File: config.mk
export PLATFORM = asap7
export DESIGN_NAME = mux_arb_nbit
export DESIGN_NICKNAME = d
export VERILOG_FILES = /design/src/rtl/mux_arb_nbit_pkg.sv /design/src/rtl/mux_arb_nbit_rr_arbiter.sv /design/src/rtl/mux_arb_nbit.sv
export SDC_FILE = /design/constraint.sdc
export NUM_CORES = 1
export LEC_CHECK = 0
export BUFFER_PORTS_ARGS = -buffer_cell BUFx2_ASAP7_75t_R
export CAP_MARGIN = 20
export CORE_ASPECT_RATIO = 0.6
export CORE_MARGIN = 2
export CORE_UTILIZATION = 48
export CORNER = BC
export DETAILED_ROUTE_END_ITERATION = 10
export PLACE_DENSITY_LB_ADDON = 0.3
export SETUP_SLACK_MARGIN = 50.0
export SLEW_MARGIN = 20
export SYNTH_ARGS = -nofsm -noshare
export SYNTH_HDL_FRONTEND = slang
export SYNTH_SLANG_ARGS = --single-unit
File: constraint.sdc
# times in ps, capacitances in fF
create_clock -name clk -period 310 [get_ports clk]
set_input_delay 15.5 -clock clk [delete_from_list [all_inputs] [get_ports clk]]
set_output_delay 15.5 -clock clk [all_outputs]
set_load 0.5 [all_outputs]
File: src/rtl/mux_arb_nbit_pkg.sv
// mux_pkg: shared constants for the arbitrating multiplexer.
//   MODE_RR / MODE_FIXED select the arbitration policy.
//   clog2() derives index widths from channel counts at elaboration.
package mux_pkg;

  localparam int MODE_RR    = 0;
  localparam int MODE_FIXED = 1;

  // Width needed to encode n distinct indices (n >= 2 gives >= 1).
  function automatic int clog2(input int n);
    int r;
    r = 0;
    for (int v = n - 1; v > 0; v = v >> 1) r++;
    return r;
  endfunction

endpackage

File: src/rtl/mux_arb_nbit_rr_arbiter.sv
// rr_arbiter: purely combinational N-way arbiter.
//   req     in  NCH   request vector
//   last    in  SELW  most recent grant (round-robin pointer, ignored in fixed mode)
//   en      in  1     grants are issued only when high
//   gnt     out NCH   one-hot-or-zero grant
//   gnt_idx out SELW  encoded index of the winner (valid when gnt != 0)
module rr_arbiter
  import mux_pkg::*;
#(
  parameter int NCH  = 4,
  parameter int MODE = MODE_RR,
  parameter int SELW = clog2(NCH)
) (
  input  logic [NCH-1:0]  req,
  input  logic [SELW-1:0] last,
  input  logic            en,
  output logic [NCH-1:0]  gnt,
  output logic [SELW-1:0] gnt_idx
);

  int              c;
  logic [SELW-1:0] ci;
  logic            found;

  // Walk the channels in search order and take the first requester.
  // Round-robin starts just after the last grant; fixed starts at 0.
  always_comb begin
    gnt     = '0;
    gnt_idx = '0;
    found   = 1'b0;
    c       = 0;
    ci      = '0;
    for (int k = 0; k < NCH; k++) begin
      c  = (MODE == MODE_FIXED) ? k : (int'(last) + 1 + k) % NCH;
      ci = c[SELW-1:0];
      if (!found && req[ci]) begin
        found   = 1'b1;
        gnt_idx = ci;
        gnt[ci] = en;
      end
    end
  end

endmodule

File: src/rtl/mux_arb_nbit.sv
// mux_arb_nbit: N-channel, W-bit arbitrating mux with a single-entry
// registered valid/ready output stage.
//   clk, rst_n          clock, synchronous active-low reset
//   in_data   in  NCH*WIDTH  channel i at [i*WIDTH +: WIDTH]
//   in_valid  in  NCH        channel offers a word
//   in_ready  out NCH        one-hot-or-zero grant (combinational)
//   out_data  out WIDTH      registered selected word
//   out_sel   out SELW       registered index of the supplying channel
//   out_valid out 1          output register holds a word
//   out_ready in  1          consumer takes out_data this edge
module mux_arb_nbit
  import mux_pkg::*;
#(
  parameter int WIDTH = 16,
  parameter int NCH   = 4,
  parameter int MODE  = MODE_RR,
  localparam int SELW = clog2(NCH)
) (
  input  logic                 clk,
  input  logic                 rst_n,
  input  logic [NCH*WIDTH-1:0] in_data,
  input  logic [NCH-1:0]       in_valid,
  output logic [NCH-1:0]       in_ready,
  output logic [WIDTH-1:0]     out_data,
  output logic [SELW-1:0]      out_sel,
  output logic                 out_valid,
  input  logic                 out_ready
);

  logic [WIDTH-1:0] data_q, data_d;
  logic [SELW-1:0]  sel_q, sel_d;
  logic             valid_q, valid_d;
  logic [SELW-1:0]  last_q, last_d;

  logic             free;
  logic [NCH-1:0]   gnt;
  logic [SELW-1:0]  gnt_idx;
  logic             accept;
  logic [WIDTH-1:0] sel_word;

  // Register can take a word if empty or being drained this edge.
  // Gating with rst_n keeps grants low throughout reset.
  assign free = !valid_q || out_ready;

  rr_arbiter #(.NCH(NCH), .MODE(MODE), .SELW(SELW)) u_arb (
    .req     (in_valid),
    .last    (last_q),
    .en      (free && rst_n),
    .gnt     (gnt),
    .gnt_idx (gnt_idx)
  );

  assign in_ready = gnt;
  assign accept   = |gnt;

  // AND-OR word select over the one-hot grant.
  always_comb begin
    sel_word = '0;
    for (int i = 0; i < NCH; i++)
      sel_word = sel_word | (in_data[i*WIDTH +: WIDTH] & {WIDTH{gnt[i]}});
  end

  always_comb begin
    data_d  = data_q;
    sel_d   = sel_q;
    valid_d = valid_q;
    last_d  = last_q;
    if (accept) begin
      data_d  = sel_word;
      sel_d   = gnt_idx;
      valid_d = 1'b1;
      if (MODE == MODE_RR) last_d = gnt_idx;
    end else if (free) begin
      // Drain with no refill: data/sel keep their last values.
      valid_d = 1'b0;
    end
  end

  always_ff @(posedge clk) begin
    if (!rst_n) begin
      data_q  <= '0;
      sel_q   <= '0;
      valid_q <= 1'b0;
      last_q  <= SELW'(NCH - 1);   // channel 0 first after reset
    end else begin
      data_q  <= data_d;
      sel_q   <= sel_d;
      valid_q <= valid_d;
      last_q  <= last_d;
    end
  end

  assign out_data  = data_q;
  assign out_sel   = sel_q;
  assign out_valid = valid_q;

endmodule

==> results of run 1 <==
[layout by cell type, fill, tap and decap left out, types with 4 or more instances in the layout]
cell,n
AO32x1,18
BUFx3,10
OA211x2,18
AO21x1,8
OR4x1,12
INVx1,24
NAND2x1,6
AND5x1,4
OR4x2,6
BUFx2,97
AOI21x1,4
DFFHQNx1,20
OR3x1,7
AO221x1,16
[kinds of logic (layout without fill, tap and decap cells)]
group / count (synthesis) / count (layout) / synth area share [%]
compound gates: 74 / 74 / 37.2
simple gates: 54 / 54 / 22.4
buf+inv: 49 / 144 / 15.5
flops: 21 / 21 / 24.9
[sequential cells by signal (all words and copies together) (netlist names)]
register	flops
out_sel	2
last_q	2
out_data	16
out_valid	1
[cells in the mapped netlist]
| library cell | n | area, um^2 |
|---|---|---|
| AND2x2 | 3 | 0.262 |
| AND2x4 | 1 | 0.146 |
| AND3x1 | 3 | 0.262 |
| AND3x2 | 1 | 0.102 |
| AND4x1 | 2 | 0.204 |
| AND4x2 | 1 | 0.117 |
| AND5x1 | 4 | 0.467 |
| AO21x1 | 8 | 0.700 |
| AO21x2 | 1 | 0.102 |
| AO221x1 | 16 | 2.33 |
| AO22x1 | 2 | 0.262 |
| AO32x1 | 18 | 2.10 |
| AOI21x1 | 4 | 0.467 |
| BUFx12f | 2 | 0.525 |
| BUFx2 | 6 | 0.437 |
| BUFx3 | 4 | 0.350 |
| BUFx4f | 1 | 0.117 |
| BUFx6f | 6 | 0.875 |
| DFFHQNx1 | 21 | 6.12 |
| INVx1 | 24 | 1.05 |
| INVx2 | 3 | 0.175 |
| INVx3 | 2 | 0.146 |
| INVx8 | 1 | 0.146 |
| NAND2x1 | 6 | 0.525 |
| NAND2x2 | 1 | 0.146 |
| NOR2x1 | 3 | 0.262 |
| NOR2x2 | 1 | 0.146 |
| NOR3x1 | 1 | 0.160 |
| OA211x2 | 18 | 2.10 |
| OA21x2 | 3 | 0.306 |
| OA31x2 | 3 | 0.656 |
| OAI21x1 | 1 | 0.117 |
| OR2x2 | 1 | 0.0875 |
| OR3x1 | 8 | 0.700 |
| OR4x1 | 12 | 1.22 |
| OR4x2 | 6 | 0.700 |
[tightest hold or removal path, stage by stage]
cell and delay [ps]:
BUFx2 10, BUFx2 11, OR2x2 15, AOI21x1 8
[metrics by stage]
stage                     setup slack (ps)  utilization, %
final                                 54.6            68.9
after CTS                             50.5            66.8
after global placement                28.9            64.6
after detailed placement              29.7            64.6
after global routing                  50.3            68.9
after floorplan                       66.4               -
[power breakdown]
group	switching (W)	internal [W]	leakage, nW
sequential	0.0000220	0.000184	3.37
combinational	0.000216	0.000262	17.7
clock	0.0000331	0.0000351	0.359
[routing by layer]
metal / vias up / GRT usage (%) / routed length [um]
M1: 966 / - / -
M2: 1272 / 14.5 / 268
M3: 243 / 12.3 / 327
M4: 62 / 5.14 / 144
M5: 0 / 3.10 / 65
M6: 0 / 0 / 0
M7: - / 0 / 0
[repair_timing]
| item | in CTS | in global routing |
|---|---|---|
| endpoints found under the hold margin | 1 | 0 |
| setup buffers | 2 | 8 |
| cloned | 1 | 2 |
| pin swaps | 0 | 3 |
| endpoints found under the setup margin | 23 | 18 |
| gates resized for setup | 13 | 3 |
| hold buffers | 1 | 0 |
[layout make-up]
cell class                      count  area, um^2
Tap cell                           38        1.11
Sequential cell                    21        6.14
Multi-Input combinational cell    128        14.7
Clock buffer                        4       0.452
Timing Repair Buffer              107        8.14
Inverter                           30        1.63
Fill cell                         267        14.6
Timing Repair inverter              3       0.262
[worst min-delay path by stage]
stage | end | depth (start not counted) | from | slack [ps]
global route | out_valid | 4 | out_ready | 10
detailed placement | out_valid | 3 | out_ready | 39
CTS | out_valid | 4 | out_ready | 10
finish | out_valid | 4 | out_ready | 10
floorplan | out_valid | 2 | out_ready | 26
global placement | out_valid | 3 | out_ready | 38
==> reports/summary.txt, run 1 <==
RUN STATUS
------------------------------------------------------------------------------------------
Run status                                                                    finished clean

SYNTH
------------------------------------------------------------------------------------------
Post-Synthesis Net Count                                                               269
Register area share after synthesis                                                  24.9%
Synthesized area                                                                 24.6 um^2
Instance count of the mapped netlist                                                   198
Seq cells post-synth                                                                    21
Post-synthesis average cell area                                                0.124 um^2
Number of distinct standard cells referenced by the synthesized netlist                 36
Warning count from the yosys run                                                         1

DRT
------------------------------------------------------------------------------------------
Initial DRC count                                                                       74
Wire length after detailed routing                                                  806 um
Number of optimization iterations in the first detailed-route pass                       4
Via Count                                                                            2,543
Routed Antenna Nets                                                                      0
Vias per cell                                                                         7.68
Post-detailed-route wirelength per cell                                            2.44 um
Number of design rule violations left after detail routing                               0

SETUP PATH
------------------------------------------------------------------------------------------
Cell class contributing the biggest share of worst-path delay                   flip-flops
Crit path required time                                                             295 ps
Crit path to                                                                   in_ready[0]
First element of the critical path                                               last_q[0]
Element type at the critical path end                                         primary output
Worst-path fanout max                                                                   18
Series of cell instances along the critical path                              INVx8 > AND3x2 > AOI21x1 > AO21x1 > AO21x2 > INVx6 > BUFx2
Crit Reg-Reg Startpoint                                                          last_q[1]
Flop2flop setup slack                                                                55 ps
Depth of the most critical reg-to-reg path                                               8
Terminus of the critical flop-to-flop path                                    out_data[11]
Buffers plus inverters on the worst setup path                                           3
Critical path arrival                                                               240 ps
Number of stages on the worst setup path                                                 7
Crit Path Class                                                                 reg -> out
Peak per-stage delay on the critical path                                            66 ps
Standard cell with the maximum stage delay on the critical path                   DFFHQNx2
Startpoint kind of the worst setup timing path                                    register

DIE
------------------------------------------------------------------------------------------
DIE AREA                                                                          126 um^2
Number of rows created at floorplan                                                     19
Die Y                                                                              9.55 um
Boundary pin count                                                                      94
Std-Cell Core Area                                                               47.1 um^2
Initial core utilization                                                             52.2%
Overall die width                                                                  13.2 um

TIMING
------------------------------------------------------------------------------------------
Aggregate negative setup slack                                                        0 ps
Actual slew at the worst max-slew pin                                              55.9 ps
Share of the clock period used by the worst path after layout                        82.4%
Unrepaired setup endpoints after global routing                                         no
Max Fclk                                                                          3.92 GHz
Final hold vios                                                                          0
Final setup violation count                                                              0
Headroom to the max-slew limit                                                       82.5%
Time the worst path needs with I/O delays and setup                                 255 ps
Worst hold slack across all endpoints                                              10.4 ps
Final Skew                                                                         2.80 ps
Pins Over Slew Limit                                                                     0

CLOCK TREE
------------------------------------------------------------------------------------------
Number of clock buffers inserted by TritonCTS                                            3
TritonCTS clock tree                                                                 built
Sinks on the clock net                                                                  21
Buffer depth of the longest clock path                                                   2
Htree depth                                                                              1
Clock edge transition at the registers on the reported setup and hold paths          28 ps
Cell at the root of the clock tree                                                   BUFx2
Clock latency on the worst-skew pair                                                 35 ps

FINAL LAYOUT
------------------------------------------------------------------------------------------
Antenna diode count                                                                      0
Number of standard cells in the layout, taps in and fillers out                        331
Share of final-layout standard cells stronger than drive strength 1                  56.0%
Signed area change from the synthesized netlist to the final layout                  32.0%
Fin area                                                                         32.5 um^2
Fin nets                                                                               365

GRT
------------------------------------------------------------------------------------------
GRT Residual Overflow                                                                    0
Global-route wire length before repair                                             1180 um
Total GRT Usage                                                                      7.08%
Maximum number of pins on one net before global-route repair                            36
Vias in the first global route                                                       2,252

PWR
------------------------------------------------------------------------------------------
Power per cell area                                                           23,200 nW/um^2
Total power                                                                     0.000752 W
Leak pwr                                                                           21.5 nW
Maximum VDD drop                                                                 0.00784 V

PLACED DESIGN
------------------------------------------------------------------------------------------
Number of cells after detailed placement                                               313
Area post-placement                                                              30.4 um^2
I/O Buffers                                                                             93
Routability Congestion                                                               0.593
HPWL Detailed                                                                       609 um

WORST HOLD PATH
------------------------------------------------------------------------------------------
Worst hold path type                                                             in -> reg

JOB
------------------------------------------------------------------------------------------
Number of maximum-capacitance constraint violations                                      0

Note: power is estimated with default switching activity, not from simulation.
==> run 2: changes to the inputs <==
==> constraint.sdc (replaced) <==
# times in ps, capacitances in fF
create_clock -name clk -period 248 [get_ports clk]
set_input_delay 12.4 -clock clk [delete_from_list [all_inputs] [get_ports clk]]
set_output_delay 12.4 -clock clk [all_outputs]
set_load 0.5 [all_outputs]
==> run 2 against run 1 <==
Compared with the run above: combinational power rose by 49%; die area is the same; final cell count up 6.6%; critical path depth increased by 4; global-route usage up 1.1 points; setup slack lost 50 ps; utilization rose by 5.5 points; design area up 7.9%; highest routed layer unchanged; clock-buffer cell count did not move; sequential share of layout area decreased by 1.4 points; first-iteration DRC count shrank 41%; clock power decreased by 10%; largest power group unchanged.
==> reports/summary.txt, run 2 (synthesized netlist as in run 1, its figures left out) <==
RUN STATUS
------------------------------------------------------------------------------------------
Run status                                                                    finished clean

DIE
------------------------------------------------------------------------------------------
Die Y                                                                              9.55 um   unchanged
Std-Cell Core Area                                                               47.1 um^2   unchanged
DIE AREA                                                                          126 um^2   unchanged
Boundary pin count                                                                      94   unchanged
Initial core utilization                                                             52.2%   unchanged
Number of rows created at floorplan                                                     19   unchanged
Overall die width                                                                  13.2 um   unchanged

FINAL LAYOUT
------------------------------------------------------------------------------------------
Fin nets                                                                               387   +6.0%
Fin area                                                                         35.1 um^2   +7.9%
Share of final-layout standard cells stronger than drive strength 1                  58.7%   +2.8 points
Commonest non-fill, non-tap cell in the layout                                       BUFx2
Signed area change from the synthesized netlist to the final layout                  42.5%
Number of standard cells in the layout, taps in and fillers out                        353   +6.6%
Number of flip-flops under the largest register name                                    16   unchanged
Leading cell types in the layout, fill and taps excluded                      99 x BUFx2, 24 x INVx1, 21 x DFFHQNx1
Antenna diode count                                                                      0   unchanged
Filler Cell Count                                                                      241   -9.7%

PLACED DESIGN
------------------------------------------------------------------------------------------
I/O Buffers                                                                             93   unchanged
Area post-placement                                                              31.9 um^2   +4.9%
Number of cells after detailed placement                                               327   +4.5%
Routability Congestion                                                               0.594   +0.15%
HPWL Detailed                                                                       639 um   +4.9%

DRT
------------------------------------------------------------------------------------------
Routed Antenna Nets                                                                      0   unchanged
Post-detailed-route wirelength per cell                                            2.55 um   +4.6%
Vias per cell                                                                         7.80   +1.5%
Via Count                                                                            2,754   +8.3%
Initial DRC count                                                                       44   -41%
Wire length after detailed routing                                                  899 um   +12%
Number of optimization iterations in the first detailed-route pass                       4   unchanged
Number of design rule violations left after detail routing                               0   unchanged

SETUP PATH
------------------------------------------------------------------------------------------
Crit path to                                                                  out_data[14]
Crit Path Class                                                                 reg -> reg
Crit Reg-Reg Startpoint                                                          last_q[1]
Element type at the critical path end                                             register
Buffers plus inverters on the worst setup path                                           4   +1
Number of stages on the worst setup path                                                11   +4
Terminus of the critical flop-to-flop path                                    out_data[14]
Peak per-stage delay on the critical path                                            44 ps   -22 ps
Startpoint kind of the worst setup timing path                                    register
First element of the critical path                                               last_q[1]
Flop2flop setup slack                                                                 5 ps   -50 ps
Standard cell with the maximum stage delay on the critical path                   DFFHQNx1
Depth of the most critical reg-to-reg path                                              11   +3
Series of cell instances along the critical path                              BUFx6f > NOR2x1 > AND4x1 > AOI21x1 > AO21x1 > AO21x2 > INVx3 > BUFx3 > BUFx6f > AO221x1 > OA211x2
Critical path arrival                                                               273 ps   +33 ps
Crit path required time                                                             278 ps   -17 ps
Worst-path fanout max                                                                    9   -9
Cell repeated most along the worst path                                             BUFx6f
Cell class contributing the biggest share of worst-path delay                 compound AO/OA/AOI/OAI gates

CLOCK TREE
------------------------------------------------------------------------------------------
Clock edge transition at the registers on the reported setup and hold paths          26 ps   -2 ps
Sinks on the clock net                                                                  21   unchanged
Cell at the root of the clock tree                                                   BUFx2
Buffer depth of the longest clock path                                                   2   unchanged
Number of clock buffers inserted by TritonCTS                                            3   unchanged
TritonCTS clock tree                                                                 built
Htree depth                                                                              1   unchanged
Clock latency on the worst-skew pair                                                 35 ps   about the same

TIMING
------------------------------------------------------------------------------------------
Actual slew at the worst max-slew pin                                              36.7 ps   -19.3 ps
Headroom to the max-slew limit                                                       88.5%   +6.0 points
Final setup violation count                                                              0   unchanged
Unrepaired setup endpoints after global routing                                        yes
Max Fclk                                                                          4.11 GHz
Time the worst path needs with I/O delays and setup                                 243 ps
Final hold vios                                                                          0   unchanged
Share of the clock period used by the worst path after layout                        98.2%
Pins Over Slew Limit                                                                     0   unchanged
Final Skew                                                                         2.99 ps   +0.189 ps

PWR
------------------------------------------------------------------------------------------
Power per cell area                                                           29,200 nW/um^2   +26%
Leak pwr                                                                           24.4 nW   +14%
Maximum VDD drop                                                                  0.0102 V   +30%

GRT
------------------------------------------------------------------------------------------
Maximum number of pins on one net before global-route repair                            17   -53%
Total GRT Usage                                                                      8.15%   +1.1 points
Vias in the first global route                                                       2,376   +5.5%
Global-route wire length before repair                                             1330 um   +13%
GRT Residual Overflow                                                                    0   unchanged

JOB
------------------------------------------------------------------------------------------
Number of maximum-capacitance constraint violations                                      0   unchanged

WORST HOLD PATH
------------------------------------------------------------------------------------------
Worst hold path type                                                             in -> reg

-- run 2: per-layer routing --
layer | global-route usage [%] | share of wire [%] | routed length, um | vias up
M1 | - | - | - | 1016
M3 | 13.6 | 40 | 360 | 277
M2 | 18.2 | 35 | 314 | 1395
M5 | 3.23 | 7.5 | 67 | 0
M6 | 0 | 0 | 0 | 0
M7 | 0 | 0 | 0 | -
M4 | 5.11 | 17 | 157 | 66
-- run 2: worst min-delay path, delay by kind of cell --
kind | cells | cell delay [ps]
AOI/OAI and AO/OA | 1 | 8
and+or+nand+nor | 1 | 15
buffers and inverters | 2 | 21
-- run 2: how the worst min path moves through the flow --
stage,startpoint,endpoint,slack (ps),cells after the start
final,out_ready,out_valid,8,4
after detailed placement,out_ready,out_valid,36,3
after global placement,out_ready,out_valid,36,3
after floorplan,out_ready,out_valid,23,2
after global routing,out_ready,out_valid,8,4
after CTS,out_ready,out_valid,8,4
-- run 2: what timing repair did --
item | CTS | global route
gates cloned | 6 | 0
resized for setup | 21 | 4
hold endpoints to repair | 3 | 0
setup endpoints to repair | 24 | 25
setup buffers | 14 | 0
pin swaps | 9 | 8
hold buffers | 2 | 0
-- run 2: where the power goes --
group	internal, W	switching, W	total (W)
clock network	0.0000216	0.0000395	0.0000611
logic	0.000406	0.000308	0.000714
registers	0.000229	0.0000176	0.000247
-- run 2: layout make-up --
| type | instances | area [um^2] | share of cell area (%) |
|---|---|---|---|
| repair buffers | 129 | 10.8 | 30.9 |
| flip-flops and latches | 21 | 6.12 | 17.5 |
| repair inverters | 1 | 0.0729 | 0.208 |
| inverters | 30 | 1.60 | 4.58 |
| well taps | 38 | 1.11 | 3.16 |
| clock buffers | 4 | 0.292 | 0.832 |
| multi-input cells | 130 | 15.0 | 42.8 |
-- run 2: stage by stage --
stage          power (W)  setup WS [ps]  setup TNS [ps]  utilization (%)  hold slack (ps)
4_1_cts          0.00101           8.53               0             74.1             8.22
3_3_place_gp    0.000850           2.79               0             67.8             36.4
3_5_place_dp    0.000855        -0.0582         -0.0582             67.8             36.5
5_1_grt          0.00105         -0.843           -2.51             74.4             7.66
2_1_floorplan   0.000755           9.03               0                -             23.2
6_report         0.00102           4.54               0             74.4             8.44
==> run 3: changes to the inputs <==
==> constraint.sdc (replaced) <==
# times in ps, capacitances in fF
create_clock -name clk -period 248 [get_ports clk]
set_input_delay 12.4 -clock clk [delete_from_list [all_inputs] [get_ports clk]]
set_output_delay 12.4 -clock clk [all_outputs]
set_load 1 [all_outputs]
==> run 3 against run 2 <==
Compared with the run above: routed wire length up 0.44%; highest routed layer unchanged; final cell count unchanged; hold slack got worse by 0.42 ps.
==> reports/summary.txt, run 3 (synthesized netlist as in run 1, its figures left out) <==
RUN STATUS
------------------------------------------------------------------------------------------
Run status                                                                    finished clean

SETUP PATH
------------------------------------------------------------------------------------------
Worst-path fanout max                                                                    8   -1
Critical path arrival                                                               283 ps   +10 ps
Series of cell instances along the critical path                              BUFx6f > BUFx3 > BUFx6f > NAND2x1 > AO32x1 > AND2x4 > OR3x1 > BUFx2 > OR4x1 > OA211x2
Crit Path Class                                                                 reg -> reg
Peak per-stage delay on the critical path                                            46 ps   +2 ps
Standard cell with the maximum stage delay on the critical path                   DFFHQNx1
Startpoint kind of the worst setup timing path                                    register
Flop2flop setup slack                                                               0.5 ps   -4 ps
Cell repeated most along the worst path                                             BUFx6f
Crit path required time                                                             284 ps   +6 ps
Element type at the critical path end                                             register

TIMING
------------------------------------------------------------------------------------------
Final Skew                                                                         2.75 ps   -0.239 ps
Final hold vios                                                                          0   unchanged
Final setup violation count                                                              0   unchanged
Max Fclk                                                                          4.04 GHz   -1.6%
Unrepaired setup endpoints after global routing                                        yes
Pins Over Slew Limit                                                                     0   unchanged
Actual slew at the worst max-slew pin                                              34.1 ps   -2.59 ps
Share of the clock period used by the worst path after layout                        99.8%   +1.6 points
Headroom to the max-slew limit                                                       89.4%   +0.81 points
Worst hold slack across all endpoints                                              8.03 ps   -0.416 ps
Time the worst path needs with I/O delays and setup                                 247 ps   +4.01 ps

PWR
------------------------------------------------------------------------------------------
Power per cell area                                                           29,500 nW/um^2   +1.3%
Leak pwr                                                                           25.0 nW   +2.5%
Maximum VDD drop                                                                 0.00946 V   -7.5%

FINAL LAYOUT
------------------------------------------------------------------------------------------
Signed area change from the synthesized netlist to the final layout                  44.3%
Filler Cell Count                                                                      243   +0.83%
Number of flip-flops under the largest register name                                    16   unchanged
Fin nets                                                                               387   unchanged
Commonest non-fill, non-tap cell in the layout                                       BUFx2
Antenna diode count                                                                      0   unchanged
Number of standard cells in the layout, taps in and fillers out                        353   unchanged
Share of final-layout standard cells stronger than drive strength 1                  58.4%   -0.32 points
Leading cell types in the layout, fill and taps excluded                      98 x BUFx2, 24 x INVx1, 21 x DFFHQNx1

DRT
------------------------------------------------------------------------------------------
Number of optimization iterations in the first detailed-route pass                       4   unchanged
Initial DRC count                                                                       89   +100%
Via Count                                                                            2,738   -0.58%
Wire length after detailed routing                                                  903 um   +0.44%
Vias per cell                                                                         7.76   -0.58%
Number of design rule violations left after detail routing                               0   unchanged
Wire length on M3                                                                   345 um   -4.2%
M2 Routed Length                                                                    296 um   -5.7%
Routed Antenna Nets                                                                      0   unchanged
M4 WL                                                                               184 um   +17%
Top Metal Used                                                                          M5
Post-detailed-route wirelength per cell                                            2.56 um   +0.44%

DIE
------------------------------------------------------------------------------------------
Boundary pin count                                                                      94   unchanged
Number of rows created at floorplan                                                     19   unchanged
Die Y                                                                              9.55 um   unchanged
Initial core utilization                                                             52.2%   unchanged
DIE AREA                                                                          126 um^2   unchanged
Std-Cell Core Area                                                               47.1 um^2   unchanged
Overall die width                                                                  13.2 um   unchanged

PLACED DESIGN
------------------------------------------------------------------------------------------
Routability Congestion                                                               0.604   +1.7%
HPWL Detailed                                                                       645 um   +0.95%
I/O Buffers                                                                             93   unchanged
Number of cells after detailed placement                                               328   +0.31%

WORST HOLD PATH
------------------------------------------------------------------------------------------
Worst hold path type                                                             in -> reg

CLOCK TREE
------------------------------------------------------------------------------------------
Clock edge transition at the registers on the reported setup and hold paths          27 ps   about the same
Clock latency on the worst-skew pair                                                 35 ps   about the same
Number of clock buffers inserted by TritonCTS                                            3   unchanged
Cell at the root of the clock tree                                                   BUFx2
Htree depth                                                                              1   unchanged
Sinks on the clock net                                                                  21   unchanged
Buffer depth of the longest clock path                                                   2   unchanged
TritonCTS clock tree                                                                 built

GRT
------------------------------------------------------------------------------------------
Maximum number of pins on one net before global-route repair                            30   +13
Vias in the first global route                                                       2,309   -2.8%
GRT Residual Overflow                                                                    0   unchanged
Total GRT Usage                                                                      7.78%   -0.38 points
Global-route wire length before repair                                             1260 um   -5.1%

JOB
------------------------------------------------------------------------------------------
Number of maximum-capacitance constraint violations                                      0   unchanged

-- run 3: cell count changes in the layout (fill, tap and decap cells not counted), sizes merged --
| cell | before | now |
|---|---|---|
| INV | 31 | 30 |
| AND4 | 5 | 3 |
| BUF | 133 | 136 |
-- run 3: worst paths after layout --
kind | from | end | cells past startpoint
max | last_q[1] | out_data[7] | 10
max reg2reg | last_q[1] | out_data[7] | 10
min reg2reg | out_valid | out_valid | 2
min | out_ready | out_valid | 4
-- run 3: worst max-delay path: cells and delay by family (launching register included) --
kind	cells	cell delay, ps
AO/OA/AOI/OAI	2	53
buffers and inverters	4	73
flip-flops	1	46
AND/OR/NAND/NOR	4	73
-- run 3: final cells by class --
cell class | instances | area (um^2) | share of cell area, %
multi-input combinational | 128 | 14.7 | 41.5
timing repair buffer | 132 | 11.6 | 32.8
sequential | 21 | 6.12 | 17.3
inverter | 30 | 1.59 | 4.48
tap | 38 | 1.11 | 3.12
clock buffer | 4 | 0.292 | 0.822
-- run 3: what timing repair did --
action / CTS / global route
endpoints found under the hold margin: 1 / 0
resized for setup: 15 / 10
cloned: 2 / 2
hold buffers: 1 / 0
pin swaps: 9 / 12
setup endpoints to repair: 24 / 25
setup buffers: 12 / 4
-- run 3: power by group --
group / switching (W) / leakage [nW] / total [W] / internal (W)
Clock: 0.0000405 / 0.174 / 0.0000621 / 0.0000216
Sequential: 0.0000178 / 3.35 / 0.000247 / 0.000229
Combinational: 0.000315 / 21.5 / 0.000739 / 0.000424
Total: 0.000374 / 25.0 / 0.00105 / 0.000674
-- run 3: stage by stage --
step	TNS, ps	setup WS (ps)	utilization (%)	cell area [um^2]	total power, W
floorplan	0	9.16	-	25.0	0.000766
finish	0	0.533	75.4	35.5	0.00105
detailed placement	0	0.910	68.4	32.2	0.000872
CTS	0	7.43	73.3	34.5	0.00100
global placement	0	5.38	68.4	32.2	0.000868
global route	-48.0	-5.72	75.4	35.5	0.00108
-- run 3: routing by layer --
metal	GRT usage, %	vias to the layer above
M1	-	1010
M2	17.1	1355
M3	12.6	318
M4	5.48	55
M5	3.26	0
M6	0	0
M7	0	-
